**src/rtl/mvf_block_rasterizer.sv**
```systemverilog
// rtl/mvf_block_rasterizer.sv - rasterises block motion-vector descriptors into an MV/priority field RAM
module mvf_block_rasterizer #(
  parameter int MV_W    = 9,
  parameter int NCH     = 2,
  parameter int PRI_W   = 6,
  parameter int COORD_W = 8,
  parameter int FIELD_W = 256,
  parameter int FIELD_H = 256,
  parameter int ADDR_W  = 16
) (
  input  logic                  CLK,
  input  logic                  reset,
  input  logic                  enable,
  input  logic                  mode,
  input  logic                  blk_valid,
  output logic                  blk_ready,
  input  logic [COORD_W-1:0]    blk_x,
  input  logic [COORD_W-1:0]    blk_y,
  input  logic [COORD_W-1:0]    blk_w,
  input  logic [COORD_W-1:0]    blk_h,
  input  logic [NCH*MV_W-1:0]   blk_mv,
  input  logic [PRI_W-1:0]      blk_pri,
  input  logic                  blk_last,
  output logic [ADDR_W-1:0]     ram_addr,
  output logic                  ram_we,
  output logic [NCH*MV_W-1:0]   ram_mv_out,
  output logic [PRI_W-1:0]      ram_pri_out,
  input  logic [PRI_W-1:0]      ram_pri_in,
  output logic                  busy,
  output logic                  blk_done,
  output logic                  field_done,
  output logic [ADDR_W-1:0]     wr_count
);

  typedef enum logic [1:0] {S_IDLE, S_SCAN, S_CHK, S_FIN} state_t;

  localparam logic [31:0] FW32 = 32'(FIELD_W);
  localparam logic [31:0] FH32 = 32'(FIELD_H);

  state_t               state, state_d;
  logic [COORD_W-1:0]   x_q, y_q, w_q, h_q, row, col, row_d, col_d;
  logic [NCH*MV_W-1:0]  mv_q;
  logic [PRI_W-1:0]     pri_q;
  logic                 last_q, mode_q;
  logic                 stale, stale_d;
  logic                 field_done_q;
  logic [ADDR_W-1:0]    wr_count_q;

  logic [COORD_W:0]     cx, cy;
  logic                 clipped, last_col, last_row;
  logic                 accept, adv, we, done;

  // Widened by one bit so a block hanging off the edge is clipped rather than wrapped
  assign cx       = {1'b0, x_q} + {1'b0, col};
  assign cy       = {1'b0, y_q} + {1'b0, row};
  assign clipped  = (32'(cx) >= FW32) || (32'(cy) >= FH32);
  assign last_col = (col == w_q - COORD_W'(1));
  assign last_row = (row == h_q - COORD_W'(1));

  always_comb begin
    state_d   = state;
    row_d     = row;
    col_d     = col;
    stale_d   = stale;
    blk_ready = 1'b0;
    accept    = 1'b0;
    adv       = 1'b0;
    we        = 1'b0;
    done      = 1'b0;
    case (state)
      S_IDLE: begin
        blk_ready = enable && !reset;
        if (blk_valid && blk_ready) begin
          accept  = 1'b1;
          row_d   = '0;
          col_d   = '0;
          stale_d = 1'b0;
          state_d = (blk_w == '0 || blk_h == '0) ? S_FIN : S_SCAN;
        end
      end
      S_SCAN: begin
        if (enable) begin
          if (clipped) begin
            adv = 1'b1;
          end else if (!mode_q) begin
            we  = 1'b1;
            adv = 1'b1;
          end else begin
            state_d = S_CHK;
          end
        end
      end
      S_CHK: begin
        // After a stall the read data may be stale: spend one cycle re-reading the held address
        if (!enable) begin
          stale_d = 1'b1;
        end else if (stale) begin
          stale_d = 1'b0;
        end else begin
          we  = (pri_q >= ram_pri_in);
          adv = 1'b1;
        end
      end
      S_FIN: begin
        if (enable) begin
          done    = 1'b1;
          state_d = S_IDLE;
        end
      end
      default: state_d = S_IDLE;
    endcase
    if (adv) begin
      state_d = S_SCAN;
      if (last_col) begin
        col_d = '0;
        if (last_row) state_d = S_FIN;
        else          row_d   = row + COORD_W'(1);
      end else begin
        col_d = col + COORD_W'(1);
      end
    end
  end

  always_ff @(posedge CLK) begin
    if (reset) begin
      state        <= S_IDLE;
      row          <= '0;
      col          <= '0;
      stale        <= 1'b0;
      x_q          <= '0;
      y_q          <= '0;
      w_q          <= '0;
      h_q          <= '0;
      mv_q         <= '0;
      pri_q        <= '0;
      last_q       <= 1'b0;
      mode_q       <= 1'b0;
      field_done_q <= 1'b0;
      wr_count_q   <= '0;
    end else begin
      state <= state_d;
      row   <= row_d;
      col   <= col_d;
      stale <= stale_d;
      if (accept) begin
        x_q          <= blk_x;
        y_q          <= blk_y;
        w_q          <= blk_w;
        h_q          <= blk_h;
        mv_q         <= blk_mv;
        pri_q        <= blk_pri;
        last_q       <= blk_last;
        mode_q       <= mode;
        field_done_q <= 1'b0;
        if (field_done_q) wr_count_q <= '0;
      end
      if (done && last_q) field_done_q <= 1'b1;
      if (we) wr_count_q <= wr_count_q + ADDR_W'(1);
    end
  end

  assign busy        = (state != S_IDLE);
  assign blk_done    = done;
  assign ram_we      = we;
  assign field_done  = field_done_q;
  assign wr_count    = wr_count_q;
  assign ram_mv_out  = busy ? mv_q : '0;
  assign ram_pri_out = busy ? pri_q : '0;
  assign ram_addr    = (state == S_SCAN || state == S_CHK)
                       ? ADDR_W'(cy) * ADDR_W'(FIELD_W) + ADDR_W'(cx) : '0;

endmodule

```
**config.mk**
```make
export PLATFORM = asap7
export DESIGN_NAME = mvf_block_rasterizer
export DESIGN_NICKNAME = d
export VERILOG_FILES = /design/src/rtl/mvf_block_rasterizer.sv
export SDC_FILE = /design/constraint.sdc
export NUM_CORES = 1
export LEC_CHECK = 0
export ABC_CLOCK_PERIOD_IN_PS = 780
export BUFFER_PORTS_ARGS = -buffer_cell BUFx2_ASAP7_75t_R
export CORE_UTILIZATION = 57
export CORNER = BC
export CTS_CLUSTER_DIAMETER = 25
export CTS_CLUSTER_SIZE = 30
export DETAILED_ROUTE_END_ITERATION = 12
export GPL_TIMING_DRIVEN = 1
export PLACE_DENSITY_LB_ADDON = 0.08
export SYNTH_ARGS = -nofsm -noshare
export SYNTH_HDL_FRONTEND = slang
export SYNTH_SLANG_ARGS = --single-unit
```
**constraint.sdc**
```tcl
# times in ps, capacitances in fF
create_clock -name CLK -period 780 [get_ports CLK]
set_clock_uncertainty 10 [all_clocks]
set_input_delay 39 -clock CLK [delete_from_list [all_inputs] [get_ports CLK]]
set_output_delay 39 -clock CLK [all_outputs]
set_load 2 [all_outputs]
```
==> out/metrics.yaml, run 1 <==
status: "finished clean"
yosys_warnings: 1
grt_usage_pct: 10.4
post-route-period-util_pct: 57.8
grt_pass1_wl_um: 2890
cts_resized: 0
max_slew_margin_pct: 15.2
tightest_slew_ps: 271
post_drt_wl_per_cell_um: 1.90
ys_seq_area_share_pct: 31.3
finalSetupViolations: 0
ir_drop_mv: 1.68
drv_slew: 0
end_kind: "flip-flop"
path_max_fanout: 96
p_leak_uw: 0.0656
cts_sinks: 94
drive_above_1_share_pct: 48.3
worstPathArrival_ps: 482
cts_max_level: 3
r2r_cells: 5
synth_nets: 758
start_util_pct: 58.5
fin_nets: 903
grt_pass1_vias: 6459
hold_depth: 3
hold_viol: 0
avgSynthCellArea_um2: 0.128
area_growth_pct: 16.6
ys_types: 39
hold_path_class: "in2reg"
ys_ff_latch: 94
start_kind: "input port"
grt_max_degree: 97
viasPerCell: 7.22
clk_pin_slew_worst_paths_ps: 25
cts_buffers: 9
synth_area_um2: 87.5
antennaDiodeCount: 0
hold_ws_ps: 8.25
drv_cap: 0
critPathRequiredTime_ps: 811
nFillCells: 760
setup-tns-final_ps: 0
drt-total-wl_um: 1760
core-area_um2: 150
root_buffer: "BUFx4"
fin_crit_ps: 451
die_y_um: 14.4
port_buffers: 128
via_count: 6687
drtAntennaViolNets: 0
dr.pass1.iters: 3
worstSetupPathType: "in2reg"
power_density_nw_per_um2: 5260
gp_congestion: 0.551
dieArea_um2: 207
max_freq_ghz: 2.22
cts_tree: "built"
dieWidth_um: 14.4
overflow: 0
clk_latency_ps: 51
cts_buffer_depth: 2
hpwl_um: 1260
rsz0062_at_grt: "false"
rows: 45
drc: 0
io_pins: 129
drtIter0Drc: 219
syn_inst: 686
==> sequential cells by signal, indices dropped and copies added, names as in the netlist <==
name,count
x_q,8
mv_q,18
last_q,1
field_done,1
stale,1
h_q,8
y_q,8
row,8
mode_q,1
wr_count,16
col,8
pri_q,6
state,2
w_q,8
==> layout by cell type (no fill, tap or decap), types with 15 or more instances in the layout <==
cell | synthesis | layout
OA211x2 | 66 | 66
XNOR2x2 | 27 | 27
AND4x1 | 17 | 17
AND3x1 | 18 | 18
INVx1 | 57 | 56
BUFx2 | 46 | 186
DFFHQNx1 | 94 | 94
AND5x1 | 18 | 18
AO21x1 | 34 | 34
OR3x1 | 20 | 20
MAJx2 | 16 | 16
NOR2x1 | 44 | 44
AND2x2 | 33 | 33
OAI21x1 | 15 | 15
NAND2x1 | 66 | 65
XOR2x2 | 18 | 18
==> synthesized netlist by cell type <==
cell type  instances  area share (%)
AO221x1            6             1.0
BUFx4f             1            0.13
OR3x1             20             2.0
AO21x1            34             3.4
AO22x1             2            0.30
NAND2x1           66             6.6
AOI21x1           11             1.5
AND5x1            18             2.4
AOI22x1            1            0.17
OAI21x1           15             2.0
AND2x2            33             3.3
DFFHQNx1          94              31
OA211x2           66             8.8
OA221x2            1            0.27
OR2x2             13             1.3
BUFx6f             3            0.50
AND4x1            17             2.0
XOR2x2            18             3.3
AO211x2            9             2.4
AND3x1            18             1.8
NOR3x1             1            0.18
AOI211x1           3            0.60
AO221x2            1            0.18
OR5x1              4            0.53
AO32x1             6            0.80
XNOR2x2           27             4.9
OA22x2             1            0.17
BUFx3              3            0.30
NAND3x1            1            0.18
OAI22x1            2            0.33
OA21x2            12             1.4
MAJx2             16             2.4
OR4x1             10             1.2
FAx1               4            0.93
BUFx2             46             3.8
NOR2x1            44             4.4
OA222x2            1            0.20
INVx1             57             2.8
AO32x2             1            0.15
==> power by group <==
group,switching [µW],internal (µW),leakage [µW]
Combinational,89.4,82.2,0.0481
Sequential,19.4,203,0.0154
Clock,68.8,74.0,0.00210
Total,178,359,0.0656
==> routing by layer <==
metal  part of all wire [%]  track usage [%]  wire, µm
M2                       38             22.0       667
M3                       49             20.8       865
M4                      8.8             3.90       154
M5                      4.1             3.93        72
M6                        0                0         0
M7                        0                0         0
==> worst paths after layout <==
| check | start | endpoint | slack [ps] |
|---|---|---|---|
| min | blk_x[6] | x_q[6] | 8 |
| min reg2reg | col[2] | col[2] | 39 |
| max | reset | mv_q[1] | 329 |
| max reg2reg | state[0] | mv_q[1] | 363 |
==> timing repair <==
item / CTS / global route
setup buffers: 0 / 0
hold buffers: 58 / 0
hold endpoints to repair: 58 / 0
==> per-stage QoR <==
step / utilization [%] / total power, µW / instances / instance area, µm² / setup slack (ps)
2_1_floorplan: - / 372 / 686 / 87.5 / 453
3_3_place_gp: 63.8 / 391 / 852 / 95.4 / 303
3_5_place_dp: 63.8 / 394 / 852 / 95.4 / 296
4_1_cts: 68.2 / 536 / 926 / 102 / 359
5_1_grt: 68.2 / 550 / 926 / 102 / 315
6_report: 68.2 / 537 / 926 / 102 / 329
==> cells by family after synthesis <==
kind of cell	after synthesis	synth area share, %
xor+xnor	45	8.25
simple gates	245	25.8
flops	94	31.3
fa+ha+maj	20	3.33
buf+inv	110	7.62
compound gates	172	23.6
==> layout make-up <==
cell class	instances	area [µm²]	share of cell area, %
Clock inverter	4	0.365	0.357
Tap cell	90	2.62	2.57
Timing Repair Buffer	187	13.6	13.4
Sequential cell	94	27.4	26.9
Inverter	57	2.51	2.46
Multi-Input combinational cell	482	53.5	52.4
Clock buffer	12	2.03	1.99
==> worst max-delay path: stages <==
cell and delay [ps]:
BUFx2 30, INVx2 92, AND3x1 70, NAND2x2 97, BUFx3 59, NAND2x1 15, OA211x2 21
Note: power is estimated with default switching activity, not from simulation.
==> inputs of run 2 (changes only) <==
--- a/config.mk
+++ b/config.mk
@@ -5,9 +5,9 @@
 export SDC_FILE = /design/constraint.sdc
 export NUM_CORES = 1
 export LEC_CHECK = 0
-export ABC_CLOCK_PERIOD_IN_PS = 780
+export ABC_CLOCK_PERIOD_IN_PS = 399
 export BUFFER_PORTS_ARGS = -buffer_cell BUFx2_ASAP7_75t_R
-export CORE_UTILIZATION = 57
+export CORE_UTILIZATION = 51
 export CORNER = BC
 export CTS_CLUSTER_DIAMETER = 25
 export CTS_CLUSTER_SIZE = 30
==> constraint.sdc (replaced) <==
# times in ps, capacitances in fF
create_clock -name CLK -period 399 [get_ports CLK]
set_clock_uncertainty 10 [all_clocks]
set_input_delay 19.95 -clock CLK [delete_from_list [all_inputs] [get_ports CLK]]
set_output_delay 19.95 -clock CLK [all_outputs]
set_load 2 [all_outputs]
==> out/metrics.yaml, run 2 (same netlist as run 1, synthesis figures left out) <==
path_delay_family: "compound AO/OA/AOI/OAI gates"  # was simple AND/OR/NAND/NOR gates
ir_drop_mv: 2.92  # was 1.68 mV
clk_pin_slew_worst_paths_ps: 20  # was 25 ps
setup-tns-final_ps: 0  # unchanged
overflow: 0  # unchanged
rsz0062_at_grt: "false"  # unchanged
hold_viol: 0  # unchanged
drv_cap: 0  # unchanged
tightest_slew_ps: 153  # was 271 ps
antennaDiodeCount: 0  # unchanged
status: "finished clean"  # unchanged
grt_pass1_wl_um: 3030  # was 2890 µm
max_slew_margin_pct: 52.0  # was 15.2%
io_pins: 129  # unchanged
regMostFlops: "mv_q"  # unchanged
cts_max_level: 3  # unchanged
gp_congestion: 0.556  # was 0.551
drc: 0  # unchanged
power_density_nw_per_um2: 9410  # was 5260 nW/µm²
drtIter0Drc: 185  # was 219
fin_util_pct: 63.0  # was 68.2%
path_max_fanout: 23  # was 96
dr.pass1.iters: 4  # was 3
max_freq_ghz: 2.59
layout_common_cells: "BUFx2, DFFHQNx1, OA211x2, NAND2x1, INVx1"  # unchanged
cts_sinks: 94  # unchanged
area_growth_pct: 22.0  # was 16.6%
final_common_cell: "BUFx2"  # unchanged
critPathRequiredTime_ps: 369  # was 811 ps
post_drt_wl_per_cell_um: 1.88  # was 1.90 µm
finalSetupViolations: 0  # unchanged
hpwl_um: 1300  # was 1260 µm
p_leak_uw: 0.0683  # was 0.0656 µW
start_kind: "flip-flop"  # was input port
grt_pass1_vias: 6708  # was 6,459
cpMostUsedCell: "MAJx2"
worstPathArrival_ps: 357  # was 482 ps
cts_buffer_depth: 2  # unchanged
worstSetupPathType: "reg2out"  # was in2reg
setup_slack_ps: 12.6  # was 329 ps
fin_crit_ps: 386
drtAntennaViolNets: 0  # unchanged
dieArea_um2: 228  # was 207 µm²
cts_tree: "built"  # unchanged
drt-total-wl_um: 1880  # was 1760 µm
grt_max_degree: 96  # was 97
cts_buffers: 9  # unchanged
drive_above_1_share_pct: 52.2  # was 48.3%
critPathBufInv: 3  # unchanged
pre_cts_ws_ps: 65.0  # was 296 ps
clk_latency_ps: 49  # was 51 ps
largest_reg_flops: 18  # unchanged
end_kind: "primary output"  # was flip-flop
post-route-period-util_pct: 96.9
root_buffer: "BUFx4"  # unchanged
viasPerCell: 7.04  # was 7.22
hold_path_class: "in2reg"  # unchanged
crit_slowest_cell: "DFFHQNx1"  # was NAND2x2
via_count: 7041  # was 6,687
rows: 48  # was 45
fin_nets: 971  # was 903
cp_cell_sequence: "INVx1, FAx1, MAJx2, MAJx2, OA211x2, OA221x2, AO32x2, BUFx3, AND2x2, BUFx2"  # was BUFx2, INVx2, AND3x1, NAND2x2, BUFx3, NAND2x1, OA211x2
grt_usage_pct: 10.0  # was 10.4%
die_y_um: 15.1  # was 14.4 µm
port_buffers: 128  # unchanged
max_stage_delay_ps: 52  # was 97 ps
cts_resized: 0  # unchanged
drv_slew: 0  # unchanged
dieWidth_um: 15.1  # was 14.4 µm
core-area_um2: 169  # was 150 µm²
start_util_pct: 51.7  # was 58.5%
==> run 2: cell types whose count changed in the layout (fill, tap and decap cells not counted), sizes merged <==
cell,before,now
INV,61,59
BUF,199,269
==> run 2: worst min-delay path, stage by stage <==
cell and delay (ps):
BUFx2 10, BUFx2 30, AOI21x1 11
==> run 2: final cells by class <==
cell class                 instances  area (µm²)
clock buffer                      14        1.57
sequential                        94        27.4
fill                             890        62.6
tap                               96        2.80
inverter                          57        2.51
timing repair buffer             255        18.8
multi-input combinational        482        53.5
clock inverter                     2       0.146
==> run 2: repair_timing <==
action / in CTS / in global routing
hold endpoints to repair: 61 / 2
hold buffers: 118 / 2
setup buffers: 0 / 0
==> run 2: worst paths after layout <==
kind | startpoint | slack, ps | cells after the start | endpoint
setup / recovery | row[1] | 13 | 10 | ram_we
hold / removal | reset | 2 | 3 | col[0]
setup reg to reg | row[1] | 65 | 10 | wr_count[4]
hold reg to reg | col[2] | 37 | 1 | col[2]
==> run 2: metal layers <==
layer / GRT usage, % / vias to the layer above / routed length, µm
M5: 4.08 / 0 / 87
M3: 20.4 / 382 / 927
M1: - / 2834 / -
M4: 2.95 / 80 / 158
M6: 0 / 0 / 0
M7: 0 / - / 0
M2: 21.4 / 3745 / 705
==> run 2: power breakdown <==
group	leakage, µW	switching (µW)	internal, µW
Combinational	0.0516	184	171
Clock	0.00132	122	94.7
Sequential	0.0154	35.4	397
Total	0.0683	342	663
==> run 2: through the flow <==
| step | total power [µW] | std cells | hold WS (ps) | area [µm²] |
|---|---|---|---|---|
| after floorplan | 727 | 686 | 21.0 | 87.5 |
| after detailed placement | 774 | 864 | 32.5 | 96.3 |
| final | 1000 | 1000 | 2.21 | 107 |
| after CTS | 1000 | 998 | 0.239 | 107 |
| after global placement | 771 | 864 | 32.4 | 96.3 |
| after global routing | 1030 | 1000 | 0.186 | 107 |
==> inputs of run 3 (changes only) <==
--- a/config.mk
+++ b/config.mk
@@ -7,7 +7,7 @@
 export LEC_CHECK = 0
 export ABC_CLOCK_PERIOD_IN_PS = 399
 export BUFFER_PORTS_ARGS = -buffer_cell BUFx2_ASAP7_75t_R
-export CORE_UTILIZATION = 51
+export CORE_UTILIZATION = 50
 export CORNER = BC
 export CTS_CLUSTER_DIAMETER = 25
 export CTS_CLUSTER_SIZE = 30
==> out/metrics.yaml, run 3 (same netlist as run 1, synthesis figures left out) <==
path_max_fanout: 23  # unchanged
ff2ff_setup_slack_ps: 69  # was 65 ps
placed_area_um2: 96.1  # was 96.3 µm²
tightest_slew_ps: 192  # was 153 ps
status: "finished clean"  # unchanged
max_stage_delay_ps: 54  # was 52 ps
ir_drop_mv: 3.32  # was 2.92 mV
drive_above_1_share_pct: 52.9  # was 52.2%
drc: 0  # unchanged
worstPathArrival_ps: 354  # was 357 ps
p_int_uw: 656  # was 663 µW
hold_viol: 0  # unchanged
r2r-start: "row[1]"  # unchanged
largest_reg_flops: 18  # unchanged
rsz0062_at_grt: "false"  # unchanged
multi_input_comb_area_um2: 53.5  # unchanged
drtIter0Drc: 190  # was 185
clk_pin_slew_worst_paths_ps: 23  # was 20 ps
max_freq_ghz: 2.60  # was 2.59 GHz
fin_crit_ps: 384  # was 386 ps
overflow: 0  # unchanged
area_growth_pct: 22.8  # was 22.0%
grt_usage_pct: 10.1  # was 10.0%
drtAntennaViolNets: 0  # unchanged
crit_slowest_cell: "DFFHQNx2"  # was DFFHQNx1
core-area_um2: 171  # was 169 µm²
cts_max_level: 3  # unchanged
finalSetupViolations: 0  # unchanged
critPathRequiredTime_ps: 369  # about the same
max_slew_margin_pct: 40.0  # was 52.0%
start_kind: "flip-flop"  # unchanged
cpMostUsedCell: "MAJx2"  # unchanged
hold_path_class: "in2reg"  # unchanged
final-seq-area_um2: 27.4  # about the same
power_density_nw_per_um2: 9410  # about the same
p_total_uw: 1010  # was 1000 µW
cp_cell_sequence: "INVx1, FAx1, MAJx2, MAJx2, OA211x2, OA221x2, AO32x2, BUFx3, AND2x2, BUFx2"  # unchanged
post-route-period-util_pct: 96.3  # was 96.9%
p_sw_uw: 355  # was 342 µW
grt_pass1_vias: 6866  # was 6,708
cts_buffers: 9  # unchanged
grt_pass1_wl_um: 3090  # was 3030 µm
power.share.switching_pct: 35.1  # was 34.0%
antennaDiodeCount: 0  # unchanged
r2r_cells: 10  # unchanged
drt-total-wl_um: 1920  # was 1880 µm
viasPerCell: 7.05  # was 7.04
hpwl_um: 1330  # was 1300 µm
dr.pass1.iters: 4  # unchanged
min_to: "mv_q[2]"  # was col[0]
sequentialPowerShare_pct: 42.8  # was 43.0%
start_util_pct: 51.2  # was 51.7%
drv_cap: 0  # unchanged
io_pins: 129  # unchanged
worstSetupPathType: "reg2out"  # unchanged
dieArea_um2: 232  # was 228 µm²
cts_sinks: 94  # unchanged
drv_slew: 0  # unchanged
via_count: 7131  # was 7,041
min_from: "blk_mv[2]"  # was reset
rows: 48  # unchanged
die_y_um: 15.2  # was 15.1 µm
r2r_end: "wr_count[6]"  # was wr_count[4]
gp_congestion: 0.566  # was 0.556
setup-tns-final_ps: 0  # unchanged
nFillCells: 892  # was 890
grt_max_degree: 96  # unchanged
end_kind: "primary output"  # unchanged
hold_depth: 4  # was 3
final_common_cell: "BUFx2"  # unchanged
regMostFlops: "mv_q"  # unchanged
port_buffers: 128  # unchanged
p_comb_share_pct: 35.5  # was 35.4%
root_buffer: "BUFx4"  # unchanged
cts_buffer_depth: 2  # unchanged
dieWidth_um: 15.2  # was 15.1 µm
p_leak_uw: 0.0687  # was 0.0683 µW
post_drt_wl_per_cell_um: 1.90  # was 1.88 µm
fin_util_pct: 62.9  # was 63.0%
fin_nets: 982  # was 971
cts_tree: "built"  # unchanged
p_clk_share_pct: 21.7  # was 21.6%
layout_common_cells: "BUFx2, DFFHQNx1, OA211x2, NAND2x1, INVx1"  # unchanged
final_cell_area_um2: 107  # about the same
clk_latency_ps: 50  # was 49 ps
## run 3: repair_timing
| item | 4_1_cts | 5_1_grt |
|---|---|---|
| hold buffers | 120 | 11 |
| hold endpoints to repair | 60 | 11 |
| resized for setup | 0 | 1 |
| setup endpoints to repair | 0 | 2 |
| setup buffers | 0 | 0 |
## run 3: worst max-delay path: cells and delay by family, from the launching register on
family | cells | cell delay, ps
flip-flops | 1 | 54
AND/OR/NAND/NOR | 1 | 22
buffers and inverters | 3 | 64
adder cells (fa/ha/maj) | 3 | 78
AO/OA/AOI/OAI | 3 | 82
## run 3: per-layer routing
layer  wire length [µm]  GRT usage [%]
M7                    0              0
M6                    0              0
M4                  165           2.94
M2                  711           21.4
M3                  964           21.1
M5                   81           3.41
## run 3: power by group through the flow
stage	registers, µW	logic (µW)	clock network [µW]
CTS	432	354	222
floorplan	437	290	0
global placement	446	325	0
detailed placement	447	328	0
finish	432	359	219
global route	435	374	231
## run 3: worst max-delay path by stage
stage	from	endpoint	slack (ps)	cells after the start
6_report	row[1]	ram_we	15	10
5_1_grt	row[1]	ram_addr[15]	1	10
4_1_cts	row[1]	ram_addr[15]	11	10
3_5_place_dp	row[1]	wr_count[4]	67	10
3_3_place_gp	row[1]	wr_count[15]	72	10
2_1_floorplan	row[1]	wr_count[4]	78	10
## run 3: through the flow
| step | setup slack, ps | hold slack, ps | cells |
|---|---|---|---|
| global placement | 72.2 | 32.3 | 864 |
| detailed placement | 66.7 | 32.5 | 864 |
| CTS | 11.3 | 0.00797 | 1000 |
| finish | 14.7 | 2.50 | 1011 |
| floorplan | 77.7 | 21.0 | 686 |
| global route | 1.47 | 0.0215 | 1011 |
## run 3: cell type report
class                      count  area share, %
multi-input combinational    482           49.8
sequential                    94           25.5
timing repair buffer         266           18.1
tap                           96           2.61
inverter                      57           2.33
clock buffer                  11           1.14
clock inverter                 5          0.475
